**src/rtl/mem_arbiter.sv**
```systemverilog
// Shares one single-ported, variable-latency memory between the instruction-fetch and data
// ports. Data wins by default; a starvation counter bounds instruction waits, a watchdog aborts.
module mem_arbiter #(
  parameter int unsigned MAX_DATA = 4,
  parameter int unsigned TIMEOUT  = 255
) (
  input  logic        clk,
  input  logic        reset,
  input  logic        i_req,
  input  logic [31:0] i_addr,
  output logic [31:0] i_rdata,
  output logic        i_done,
  input  logic        d_req,
  input  logic        d_rd_wr,
  input  logic [31:0] d_addr,
  input  logic [31:0] d_wdata,
  output logic [31:0] d_rdata,
  output logic        d_done,
  output logic        m_req,
  output logic        m_rd_wr,
  output logic [31:0] m_addr,
  output logic [31:0] m_wdata,
  input  logic [31:0] m_rdata,
  input  logic        m_ready,
  output logic        err
);

  localparam logic [3:0]  MaxData = 4'(MAX_DATA);
  localparam logic [7:0]  Timeout = 8'(TIMEOUT);
  localparam logic [31:0] ErrData = 32'hDEADBEEF;

  typedef enum logic [1:0] {StIdle, StBusy, StDone} state_e;

  state_e      state_q, state_d;
  logic        owner_i_q, owner_i_d;
  logic        m_req_q, m_req_d;
  logic        m_rd_wr_q, m_rd_wr_d;
  logic [31:0] m_addr_q, m_addr_d;
  logic [31:0] m_wdata_q, m_wdata_d;
  logic [31:0] i_rdata_q, i_rdata_d;
  logic [31:0] d_rdata_q, d_rdata_d;
  logic        i_done_q, i_done_d;
  logic        d_done_q, d_done_d;
  logic        err_q, err_d;
  logic [3:0]  starve_cnt_q, starve_cnt_d;
  logic [7:0]  wd_cnt_q, wd_cnt_d;

  logic        grant_i;
  logic        finish;
  logic [31:0] fin_data;

  always_comb begin
    state_d      = state_q;
    owner_i_d    = owner_i_q;
    m_req_d      = m_req_q;
    m_rd_wr_d    = m_rd_wr_q;
    m_addr_d     = m_addr_q;
    m_wdata_d    = m_wdata_q;
    i_rdata_d    = i_rdata_q;
    d_rdata_d    = d_rdata_q;
    i_done_d     = 1'b0;
    d_done_d     = 1'b0;
    err_d        = err_q;
    starve_cnt_d = starve_cnt_q;
    wd_cnt_d     = wd_cnt_q;
    grant_i      = 1'b0;
    finish       = 1'b0;
    fin_data     = m_rdata;

    case (state_q)
      StIdle: begin
        if (i_req || d_req) begin
          grant_i   = i_req && (!d_req || (starve_cnt_q >= MaxData));
          owner_i_d = grant_i;
          m_req_d   = 1'b1;
          wd_cnt_d  = 8'd0;
          state_d   = StBusy;
          if (grant_i) begin
            // Fetches are always reads; the write-data bus is parked at zero.
            m_rd_wr_d    = 1'b1;
            m_addr_d     = i_addr;
            m_wdata_d    = 32'd0;
            starve_cnt_d = 4'd0;
          end else begin
            m_rd_wr_d = d_rd_wr;
            m_addr_d  = d_addr;
            m_wdata_d = d_wdata;
            if (!i_req) begin
              starve_cnt_d = 4'd0;
            end else if (starve_cnt_q < MaxData) begin
              starve_cnt_d = starve_cnt_q + 4'd1;
            end
          end
        end
      end
      StBusy: begin
        // A real completion in the watchdog's final cycle wins over the abort.
        if (m_ready) begin
          finish = 1'b1;
        end else if ((Timeout != 8'd0) && (wd_cnt_q == Timeout)) begin
          finish   = 1'b1;
          fin_data = ErrData;
          err_d    = 1'b1;
        end else begin
          wd_cnt_d = wd_cnt_q + 8'd1;
        end
      end
      StDone: begin
        state_d = StIdle;
      end
      default: begin
        state_d = StIdle;
      end
    endcase

    if (finish) begin
      m_req_d = 1'b0;
      state_d = StDone;
      if (owner_i_q) begin
        i_rdata_d = fin_data;
        i_done_d  = 1'b1;
      end else begin
        d_done_d = 1'b1;
        if (m_rd_wr_q) begin
          d_rdata_d = fin_data;
        end
      end
    end
  end

  always_ff @(posedge clk or negedge reset) begin
    if (!reset) begin
      state_q      <= StIdle;
      owner_i_q    <= 1'b0;
      m_req_q      <= 1'b0;
      m_rd_wr_q    <= 1'b1;
      m_addr_q     <= 32'd0;
      m_wdata_q    <= 32'd0;
      i_rdata_q    <= 32'd0;
      d_rdata_q    <= 32'd0;
      i_done_q     <= 1'b0;
      d_done_q     <= 1'b0;
      err_q        <= 1'b0;
      starve_cnt_q <= 4'd0;
      wd_cnt_q     <= 8'd0;
    end else begin
      state_q      <= state_d;
      owner_i_q    <= owner_i_d;
      m_req_q      <= m_req_d;
      m_rd_wr_q    <= m_rd_wr_d;
      m_addr_q     <= m_addr_d;
      m_wdata_q    <= m_wdata_d;
      i_rdata_q    <= i_rdata_d;
      d_rdata_q    <= d_rdata_d;
      i_done_q     <= i_done_d;
      d_done_q     <= d_done_d;
      err_q        <= err_d;
      starve_cnt_q <= starve_cnt_d;
      wd_cnt_q     <= wd_cnt_d;
    end
  end

  assign i_rdata = i_rdata_q;
  assign i_done  = i_done_q;
  assign d_rdata = d_rdata_q;
  assign d_done  = d_done_q;
  assign m_req   = m_req_q;
  assign m_rd_wr = m_rd_wr_q;
  assign m_addr  = m_addr_q;
  assign m_wdata = m_wdata_q;
  assign err     = err_q;

endmodule

```
**config.mk**
```make
export PLATFORM = asap7
export DESIGN_NAME = mem_arbiter
export DESIGN_NICKNAME = d
export VERILOG_FILES = /design/src/rtl/mem_arbiter.sv
export SDC_FILE = /design/constraint.sdc
export NUM_CORES = 1
export LEC_CHECK = 0
export BUFFER_PORTS_ARGS = -buffer_cell BUFx2_ASAP7_75t_R
export CORE_MARGIN = 2
export CORE_UTILIZATION = 30
export CORNER = TC
export CTS_BUF_LIST = BUFx8_ASAP7_75t_R
export DETAILED_ROUTE_END_ITERATION = 10
export HOLD_SLACK_MARGIN = 8.0
export PLACE_DENSITY_LB_ADDON = 0.15
export SYNTH_ARGS = -nofsm -noshare
export SYNTH_HDL_FRONTEND = slang
export SYNTH_SLANG_ARGS = --single-unit
```
**constraint.sdc**
```tcl
# times in ps, capacitances in fF
create_clock -name clk -period 315 [get_ports clk]
set_clock_uncertainty 20 [all_clocks]
set_input_delay 15.75 -clock clk [delete_from_list [all_inputs] [get_ports clk]]
set_output_delay 15.75 -clock clk [all_outputs]
set_load 0.5 [all_outputs]
```
Yosys cells after proc, flatten, opt, wreduce, memory -nomap -nowiden
Index checks and enable logic that the tools add are counted.
Cells by class
  add/sub/neg operators: 2
  multiply operators: 0
  divide/modulo/power cells: 0
  $lt $le $gt $ge: 2
  equal/unequal tests: 8
  shifts and indexed selects: 0
  mux-type cells: 26
  bitwise logic cells: 2
  reduce and logical (&&, ||, !) cells: 16
Operators by type and width (count)
  32-bit two-way mux: 5
  8-bit two-way mux: 3
  8-bit case mux with 2 select lines: 1
  4-bit two-way mux: 3
  1-bit two-way mux: 11
  3-bit AND reduction: 3
  8-bit by 1-bit adder with 8-bit output, second input constant: 1
  8-bit == test, second input constant: 1
  2-bit inequality test, second input constant: 4
  2-bit AND reduction: 4
  2-bit nonzero test: 3
  4-bit by 1-bit adder with 4-bit output, second input constant: 1
  4-bit by 3-bit greater-or-equal comparator with 1-bit output, second input constant: 1
  4-bit by 3-bit < comparator with 1-bit output, second input constant: 1
  2-bit two-way mux: 2
  2-bit case mux with 2 select lines: 1
  4-bit AND reduction: 1
  3-bit by 1-bit inequality test with 1-bit output, second input constant: 1
  3-bit inequality test, second input constant: 1
  2-bit by 1-bit == test with 1-bit output, second input constant: 1
  2-bit zero test: 1
  1-bit logical OR: 2
  1-bit NOT: 2
  1-bit logical AND: 1
  1-bit zero test: 1
Word-level totals
  register bits after elaboration: 148
  bits in latches: 0
  bits in writable memories: 0
  ROM bits: 0
  bits of input ports: 134
  output and inout port bits: 133
  logic and storage cells: 69
  memories: 0

Depth between registers and ports, before layout
Gate-level depths: netlist of run 1.
  depth in word-level cells: 6
  depth in mapped cells: 8

Least setup slack after synthesis of run 1
OpenSTA, ideal clock, no wires.
  path kind: reg2reg
  start point: register wd_cnt_q[2]
  end point: register i_rdata_q[16], in the netlist i_rdata[16]
  arrival time: 277.4 ps
  data required time: 266.5 ps
  slack: -10.9 ps
  stages on the path, launching flop included: 8
  buffers on the path: 3
  clock period less this slack: 325.9 ps
  cells stage by stage: DFFASRHQNx1 > OR4x2 > OA21x2 > BUFx6f > OR3x1 > BUFx6f > BUFx6f > AOI22x1
Between the ends
  word-level cells in the longest chain between the ends: 5
RTL lines
  start: declaration: RTL line 46  | logic [7:0] wd_cnt_q, wd_cnt_d;
  start signal: assignment: RTL line 159  | wd_cnt_q <= wd_cnt_d;
  8-bit == test *: RTL line 100  | end else if ((Timeout != 8'd0) && (wd_cnt_q == Timeout)) begin
  1-bit two-way mux: RTL line 100
  1-bit two-way mux: RTL line 98  | if (m_ready) begin
  1-bit two-way mux: RTL line 70  | case (state_q)
  2-bit AND reduction (no line)
  end signal: assignment: RTL line 153  | i_rdata_q <= i_rdata_d;
  end: declaration: RTL line 40  | logic [31:0] i_rdata_q, i_rdata_d;
Every way passes the cells marked *; elsewhere a longest branch is shown, timed or not.
A chain may end at the register's enable or synchronous reset.

Final worst setup path of run 1
  start point: register wd_cnt_q[1]
  end point: register i_rdata_q[21], in the netlist i_rdata[21]
Same word-level chain as after synthesis.

==> results.py, run 1 <==
metrics = {
    "status": {
        "status": "completed",
    },
    "sta": {
        "rsz0062_at_grt": "true",
        "tightest_slew_ps": 257,
        "fin_crit_ps": 307,
        "setup_viol": 0,
        "slew_headroom_pct": 19.6,
        "setup_ws_ps": 7.52,
        "fmax_mhz": 3250,
        "hold_viol_final": 0,
        "slew_violations": 0,
        "period_share_pct": 97.6,
    },
    "route": {
        "wl_um": 3280,
        "detail_route.iter0.violations": 241,
        "dr_total_vias": 9892,
        "drc": 0,
        "viasPerCell": 5.99,
        "ant_nets": 0,
        "wl_per_cell_um": 1.98,
        "drtPass1Iterations": 4,
    },
    "setup_path": {
        "crit_type": "register to register",
        "critPathBufInv": 1,
        "cp_top_family": "simple AND/OR/NAND/NOR gates",
        "crit_path_max_fanout": 18,
        "cpPeakStageDelay_ps": 69,
        "startpoint_type": "register",
        "crit_path_end_kind": "register",
        "crit_chain": "OR4x2, OA21x2, OR3x1, BUFx3, AOI22x1",
        "cpMaxStageDelayCell": "DFFASRHQNx1",
        "crit_arrival_ps": 329,
        "cp_data_required_time_ps": 337,
    },
    "yosys": {
        "synth_area_um2": 103,
        "syn_avg_cell_area_um2": 0.145,
        "synth_flop_cell": "DFFASRHQNx1",
        "ys_ff_latch": 147,
        "yosys_warnings": 1,
        "yosys.cell_types.count": 31,
        "yosysSeqAreaShare_pct": 54.3,
        "yosysTopAreaCellShare_pct": 54.3,
        "synthCells": 708,
        "netlist_top_cells_area": "DFFASRHQNx1 (54%), INVx1 (7.4%), AO21x1 (6.2%), AO22x1 (4.6%), OA21x2 (4.2%)",
        "yosys.area.top_type": "DFFASRHQNx1",
        "async_flop_share_pct": 100,
    },
    "layout": {
        "post-route-util_pct": 49.2,
        "area_growth_pct": 59.9,
        "n_antenna_cell": 0,
        "drive_gt1_share_pct": 51.9,
        "final_nets": 1640,
        "mostFrequentLayoutCell": "BUFx2",
        "final_cell_mix": "BUFx2 (651), INVx1 (173), DFFASRHQNx1 (147), TIEHIx1 (147), AO21x1 (73)",
    },
    "power_and_ir_drop": {
        "cellPowerDensity_mw_per_mm2": 17100,
        "p_leak_nw": 117,
        "ir_worst_vdd_v": 0.00412,
    },
    "clock_network": {
        "cts_inserted_buffers": 17,
        "cts.path.max_buffers": 2,
        "clkTransAtPathRegs_ps": 20,
        "cts_tree": "built",
        "cts_htree_levels": 4,
        "clk_latency_ps": 63,
        "clock-sinks": 147,
        "postCtsSetupBuffers": 0,
        "cts_root_buffer": "BUFx8",
    },
    "global_routing": {
        "grt_max_degree": 52,
        "grt_usage_pct": 7.42,
        "grt_pass1_vias": 8741,
        "grt-ovfl-total": 0,
        "grt_pass1_wl_um": 4810,
    },
    "die": {
        "core_area_um2": 333,
        "rows": 67,
        "initial_core_util_pct": 30.8,
        "pin_count": 267,
        "fp.dieW_um": 22.5,
        "fp.dieArea_um2": 506,
        "die_h_um": 22.5,
    },
    "placed_design": {
        "preCtsSetupSlack_ps": 11.9,
        "dp_hpwl_um": 2280,
        "port_buffers": 266,
        "place_congestion": 0.551,
    },
    "worst_hold_path": {
        "hold_class": "input pin to asynchronous set/reset pin",
    },
    "job": {
        "maxCapViolCount": 0,
    },
}
[cells by family (layout without fill, tap and decap cells)]
group | Yosys count | count (layout) | synth area share [%]
DFF | 147 | 147 | 54.3
other | 1 | 147 | 0.0426
and+or+nand+nor | 119 | 119 | 11.1
buffers and inverters | 226 | 890 | 11.6
AOI/OAI and AO/OA | 215 | 215 | 22.9
[state kept, by name, summed over array words and instances (netlist names)]
| signal | flops |
|---|---|
| owner_i_q | 1 |
| wd_cnt_q | 8 |
| i_done | 1 |
| err | 1 |
| starve_cnt_q | 3 |
| m_req | 1 |
| d_rdata | 32 |
| m_addr | 32 |
| m_rd_wr | 1 |
| d_done | 1 |
| state_q | 2 |
| m_wdata | 32 |
| i_rdata | 32 |
[report_power, final]
group / switching [mW] / internal (mW) / total [mW]
Combinational: 0.607 / 0.737 / 1.34
Sequential: 0.114 / 0.894 / 1.01
Clock: 0.223 / 0.221 / 0.445
[per-stage QoR]
step,TNS (ps),std cells,area (um^2),total power [mW],hold slack (ps)
final,0,1652,164,2.80,7.65
after floorplan,-322,854,109,1.73,-30.9
after CTS,0,1522,154,2.75,-27.7
after detailed placement,0,1235,131,2.15,19.2
after global placement,0,1235,131,2.14,18.9
after global routing,-0.0213,1652,164,2.92,8.67
[cell usage after synthesis (all sizes together), types with 4 or more instances]
cell type	n
BUF	52
AOI21	25
OR4	12
OA21	42
OR2	4
AOI22	17
DFFASRHQN	147
NOR2	4
AND4	38
OR3	4
AO21	79
INV	174
NAND2	4
AND3	39
AO22	40
AO32	4
AND2	11
[metal layers]
layer / wire length [um] / track usage, % / vias to the layer above
M2: 1170 / 15.6 / 5306
M7: 0 / 0 / -
M5: 190 / 2.91 / 0
M1: - / - / 3794
M6: 0 / 0 / 0
M3: 1510 / 14.2 / 644
M4: 402 / 3.84 / 148
[final timing paths]
path,start,slack (ps),depth (start not counted),to
setup / recovery,wd_cnt_q[1],8,5,i_rdata[21]
hold / removal,reset,8,5,d_rdata[26]
setup reg to reg,wd_cnt_q[1],8,5,i_rdata[21]
hold reg to reg,d_rdata[26],37,1,d_rdata[26]
max in group asynchronous,reset,106,5,m_rd_wr
min in group clk,m_rdata[6],10,6,d_rdata[6]
[final cells by class]
class	count	area [um^2]
inverter	174	7.67
multi-input combinational	334	34.9
timing repair buffer	685	50.9
fill	1787	169
tie	147	6.43
clock inverter	12	1.21
tap	134	3.91
clock buffer	19	3.32
sequential	147	55.7
[repair_timing]
action,in CTS,in global routing
hold buffers,256,130
hold endpoints to repair,185,83
setup endpoints to repair,0,9
gates resized for setup,0,2
[tightest hold or removal path, delay by kind of cell]
kind / cells / cell delay, ps
buffers and inverters: 5 / 105
(Power assumes the default switching activity.)
==> run 2, diff against run 1 <==
--- a/config.mk
+++ b/config.mk
@@ -6,11 +6,11 @@
 export NUM_CORES = 1
 export LEC_CHECK = 0
 export BUFFER_PORTS_ARGS = -buffer_cell BUFx2_ASAP7_75t_R
-export CORE_MARGIN = 2
 export CORE_UTILIZATION = 30
 export CORNER = TC
 export CTS_BUF_LIST = BUFx8_ASAP7_75t_R
 export DETAILED_ROUTE_END_ITERATION = 10
+export GPL_TIMING_DRIVEN = 0
 export HOLD_SLACK_MARGIN = 8.0
 export PLACE_DENSITY_LB_ADDON = 0.15
 export SYNTH_ARGS = -nofsm -noshare
==> constraint.sdc (replaced) <==
# times in ps, capacitances in fF
create_clock -name clk -period 315 [get_ports clk]
set_clock_uncertainty 20 [all_clocks]
set_input_delay 63 -clock clk [delete_from_list [all_inputs] [get_ports clk]]
set_output_delay 63 -clock clk [all_outputs]
set_load 0.5 [all_outputs]
==> results.py, run 2 (synthesized netlist as in run 1, its figures left out) <==
metrics = {
    "status": {
        "status": "completed",
    },
    "setup_path": {
        "r2r_setup_slack_ps": 4,
        "startpoint_type": "register",
        "reg2reg_from": "wd_cnt_q[2]",
        "critPathLaunch": "wd_cnt_q[2]",
        "crit_path_end_kind": "register",
        "r2r-end": "d_rdata[11]",
        "crit_path_max_fanout": 7,
        "crit_arrival_ps": 335,
        "crit_type": "register to register",
        "reg2reg_depth": 5,
        "cp_data_required_time_ps": 339,
    },
    "layout": {
        "nFillCells": 1818,
        "final_nets": 1346,
        "drive_gt1_share_pct": 40.5,
        "final_cell_mix": "BUFx2 (368), INVx1 (172), DFFASRHQNx1 (147), TIEHIx1 (147), AO21x1 (73)",
        "area_growth_pct": 40.0,
        "post-route-util_pct": 42.5,
        "n_antenna_cell": 0,
        "mostFrequentLayoutCell": "BUFx2",
    },
    "route": {
        "detail_route.iter0.violations": 159,
        "wl_per_cell_um": 2.04,
        "dr_total_vias": 8376,
        "drc": 0,
        "m2Wirelength_um": 1120,
        "wl_m4_um": 301,
        "wl_um": 2770,
        "dr_wl_m3_um": 1230,
        "ant_nets": 0,
        "drtPass1Iterations": 3,
        "viasPerCell": 6.16,
    },
    "worst_hold_path": {
        "hold_class": "input pin to register",
        "hold-path-endpoint": "m_wdata[31]",
        "min_from": "d_wdata[31]",
        "hold_depth": 3,
    },
    "power_and_ir_drop": {
        "p_leak_nw": 99.1,
        "p_sw_mw": 0.887,
        "cellPowerDensity_mw_per_mm2": 18100,
        "p_comb_share_pct": 44.7,
        "p_int_mw": 1.71,
        "finalPower_mw": 2.60,
        "ir_worst_vdd_v": 0.00423,
        "netSwitchingFraction_pct": 34.1,
        "p_clk_share_pct": 16.6,
        "power_frac_seq_pct": 38.7,
    },
    "global_routing": {
        "grt_pass1_wl_um": 4260,
        "grt_max_degree": 48,
        "grt_usage_pct": 8.12,
        "grt-ovfl-total": 0,
        "gr-usage-m3_pct": 15.0,
        "globalRoutem2Util_pct": 18.4,
        "grt_pass1_vias": 7959,
        "grt_busiest_layer": "M2",
        "use_m4_pct": 4.05,
    },
    "die": {
        "initial_core_util_pct": 30.3,
        "fp.dieArea_um2": 420,
        "core_area_um2": 338,
        "rows": 68,
        "die_h_um": 20.5,
        "fp.dieW_um": 20.5,
        "pin_count": 267,
    },
    "sta": {
        "fin_crit_ps": 311,
        "tightest_slew_ps": 106,
        "setup_ws_ps": 4.27,
        "slew_violations": 0,
        "rsz0062_at_grt": "true",
        "setup_tns_ps": 0,
        "slew_headroom_pct": 66.9,
        "fmax_mhz": 3220,
        "period_share_pct": 98.6,
        "fin_hold_ws_ps": 12.2,
        "setup_viol": 0,
        "hold_viol_final": 0,
    },
    "placed_design": {
        "dp_hpwl_um": 2050,
        "port_buffers": 264,
        "preCtsSetupSlack_ps": -28.1,
        "place_congestion": 0.549,
    },
    "clock_network": {
        "cts_root_buffer": "BUFx8",
        "cts_htree_levels": 4,
        "cts_tree": "built",
        "clk_latency_ps": 64,
        "cts.path.max_buffers": 2,
        "clkTransAtPathRegs_ps": 20,
        "clock-sinks": 147,
        "cts_inserted_buffers": 17,
    },
    "job": {
        "maxCapViolCount": 0,
    },
}
-- run 2: worst max path at each step --
| stage | endpoint | depth (start not counted) | slack, ps |
|---|---|---|---|
| 6_report | d_rdata[11] | 5 | 4 |
| 5_1_grt | d_rdata[11] | 5 | -2 |
| 4_1_cts | d_rdata[28] | 5 | -4 |
| 3_5_place_dp | d_rdata[12] | 6 | -28 |
| 3_3_place_gp | m_rd_wr | 1 | -168 |
| 2_1_floorplan | d_rdata[10] | 6 | -8 |
-- run 2: worst max-delay path, cell delays in order (launching register included) --
cell	delay [ps]
DFFASRHQNx1	75
OR4x2	53
OA21x2	29
OR4x2	65
BUFx6f	32
AOI21x1	13
-- run 2: through the flow --
stage          area (um^2)  instances
4_1_cts                143       1352
3_5_place_dp           134       1257
6_report               144       1360
2_1_floorplan          109        854
3_3_place_gp           132       1254
5_1_grt                144       1360
-- run 2: area by class of cell --
cell class	count	area [um^2]	share of cell area (%)
sequential	147	55.7	38.8
multi-input combinational	334	34.9	24.3
timing repair buffer	340	26.2	18.2
inverter	174	7.65	5.33
tie	147	6.43	4.48
buffer	51	4.39	3.06
tap	136	3.97	2.76
clock buffer	18	3.15	2.19
clock inverter	13	1.24	0.863
-- run 2: layer usage --
| layer | vias up | part of all wire, % |
|---|---|---|
| M4 | 139 | 11 |
| M1 | 3206 | - |
| M5 | 0 | 4.7 |
| M6 | 0 | 0 |
| M3 | 451 | 44 |
| M2 | 4580 | 40 |
| M7 | - | 0 |
-- run 2: timing repair --
action                                  4_1_cts  5_1_grt
pin swaps                                     2        2
endpoints found under the hold margin        79        2
setup buffers                                 4        6
hold buffers                                 58        2
cloned                                        3        0
gates resized for setup                      10        0
endpoints found under the setup margin       60       31
-- run 2: power by group through the flow --
| stage | registers (mW) | logic (mW) | clock network, mW |
|---|---|---|---|
| floorplan | 1.01 | 0.728 | 0 |
| global placement | 1.02 | 1.14 | 0 |
| detailed placement | 1.02 | 1.14 | 0 |
| CTS | 1.01 | 1.17 | 0.438 |
| global route | 1.02 | 1.24 | 0.453 |
| finish | 1.01 | 1.16 | 0.430 |
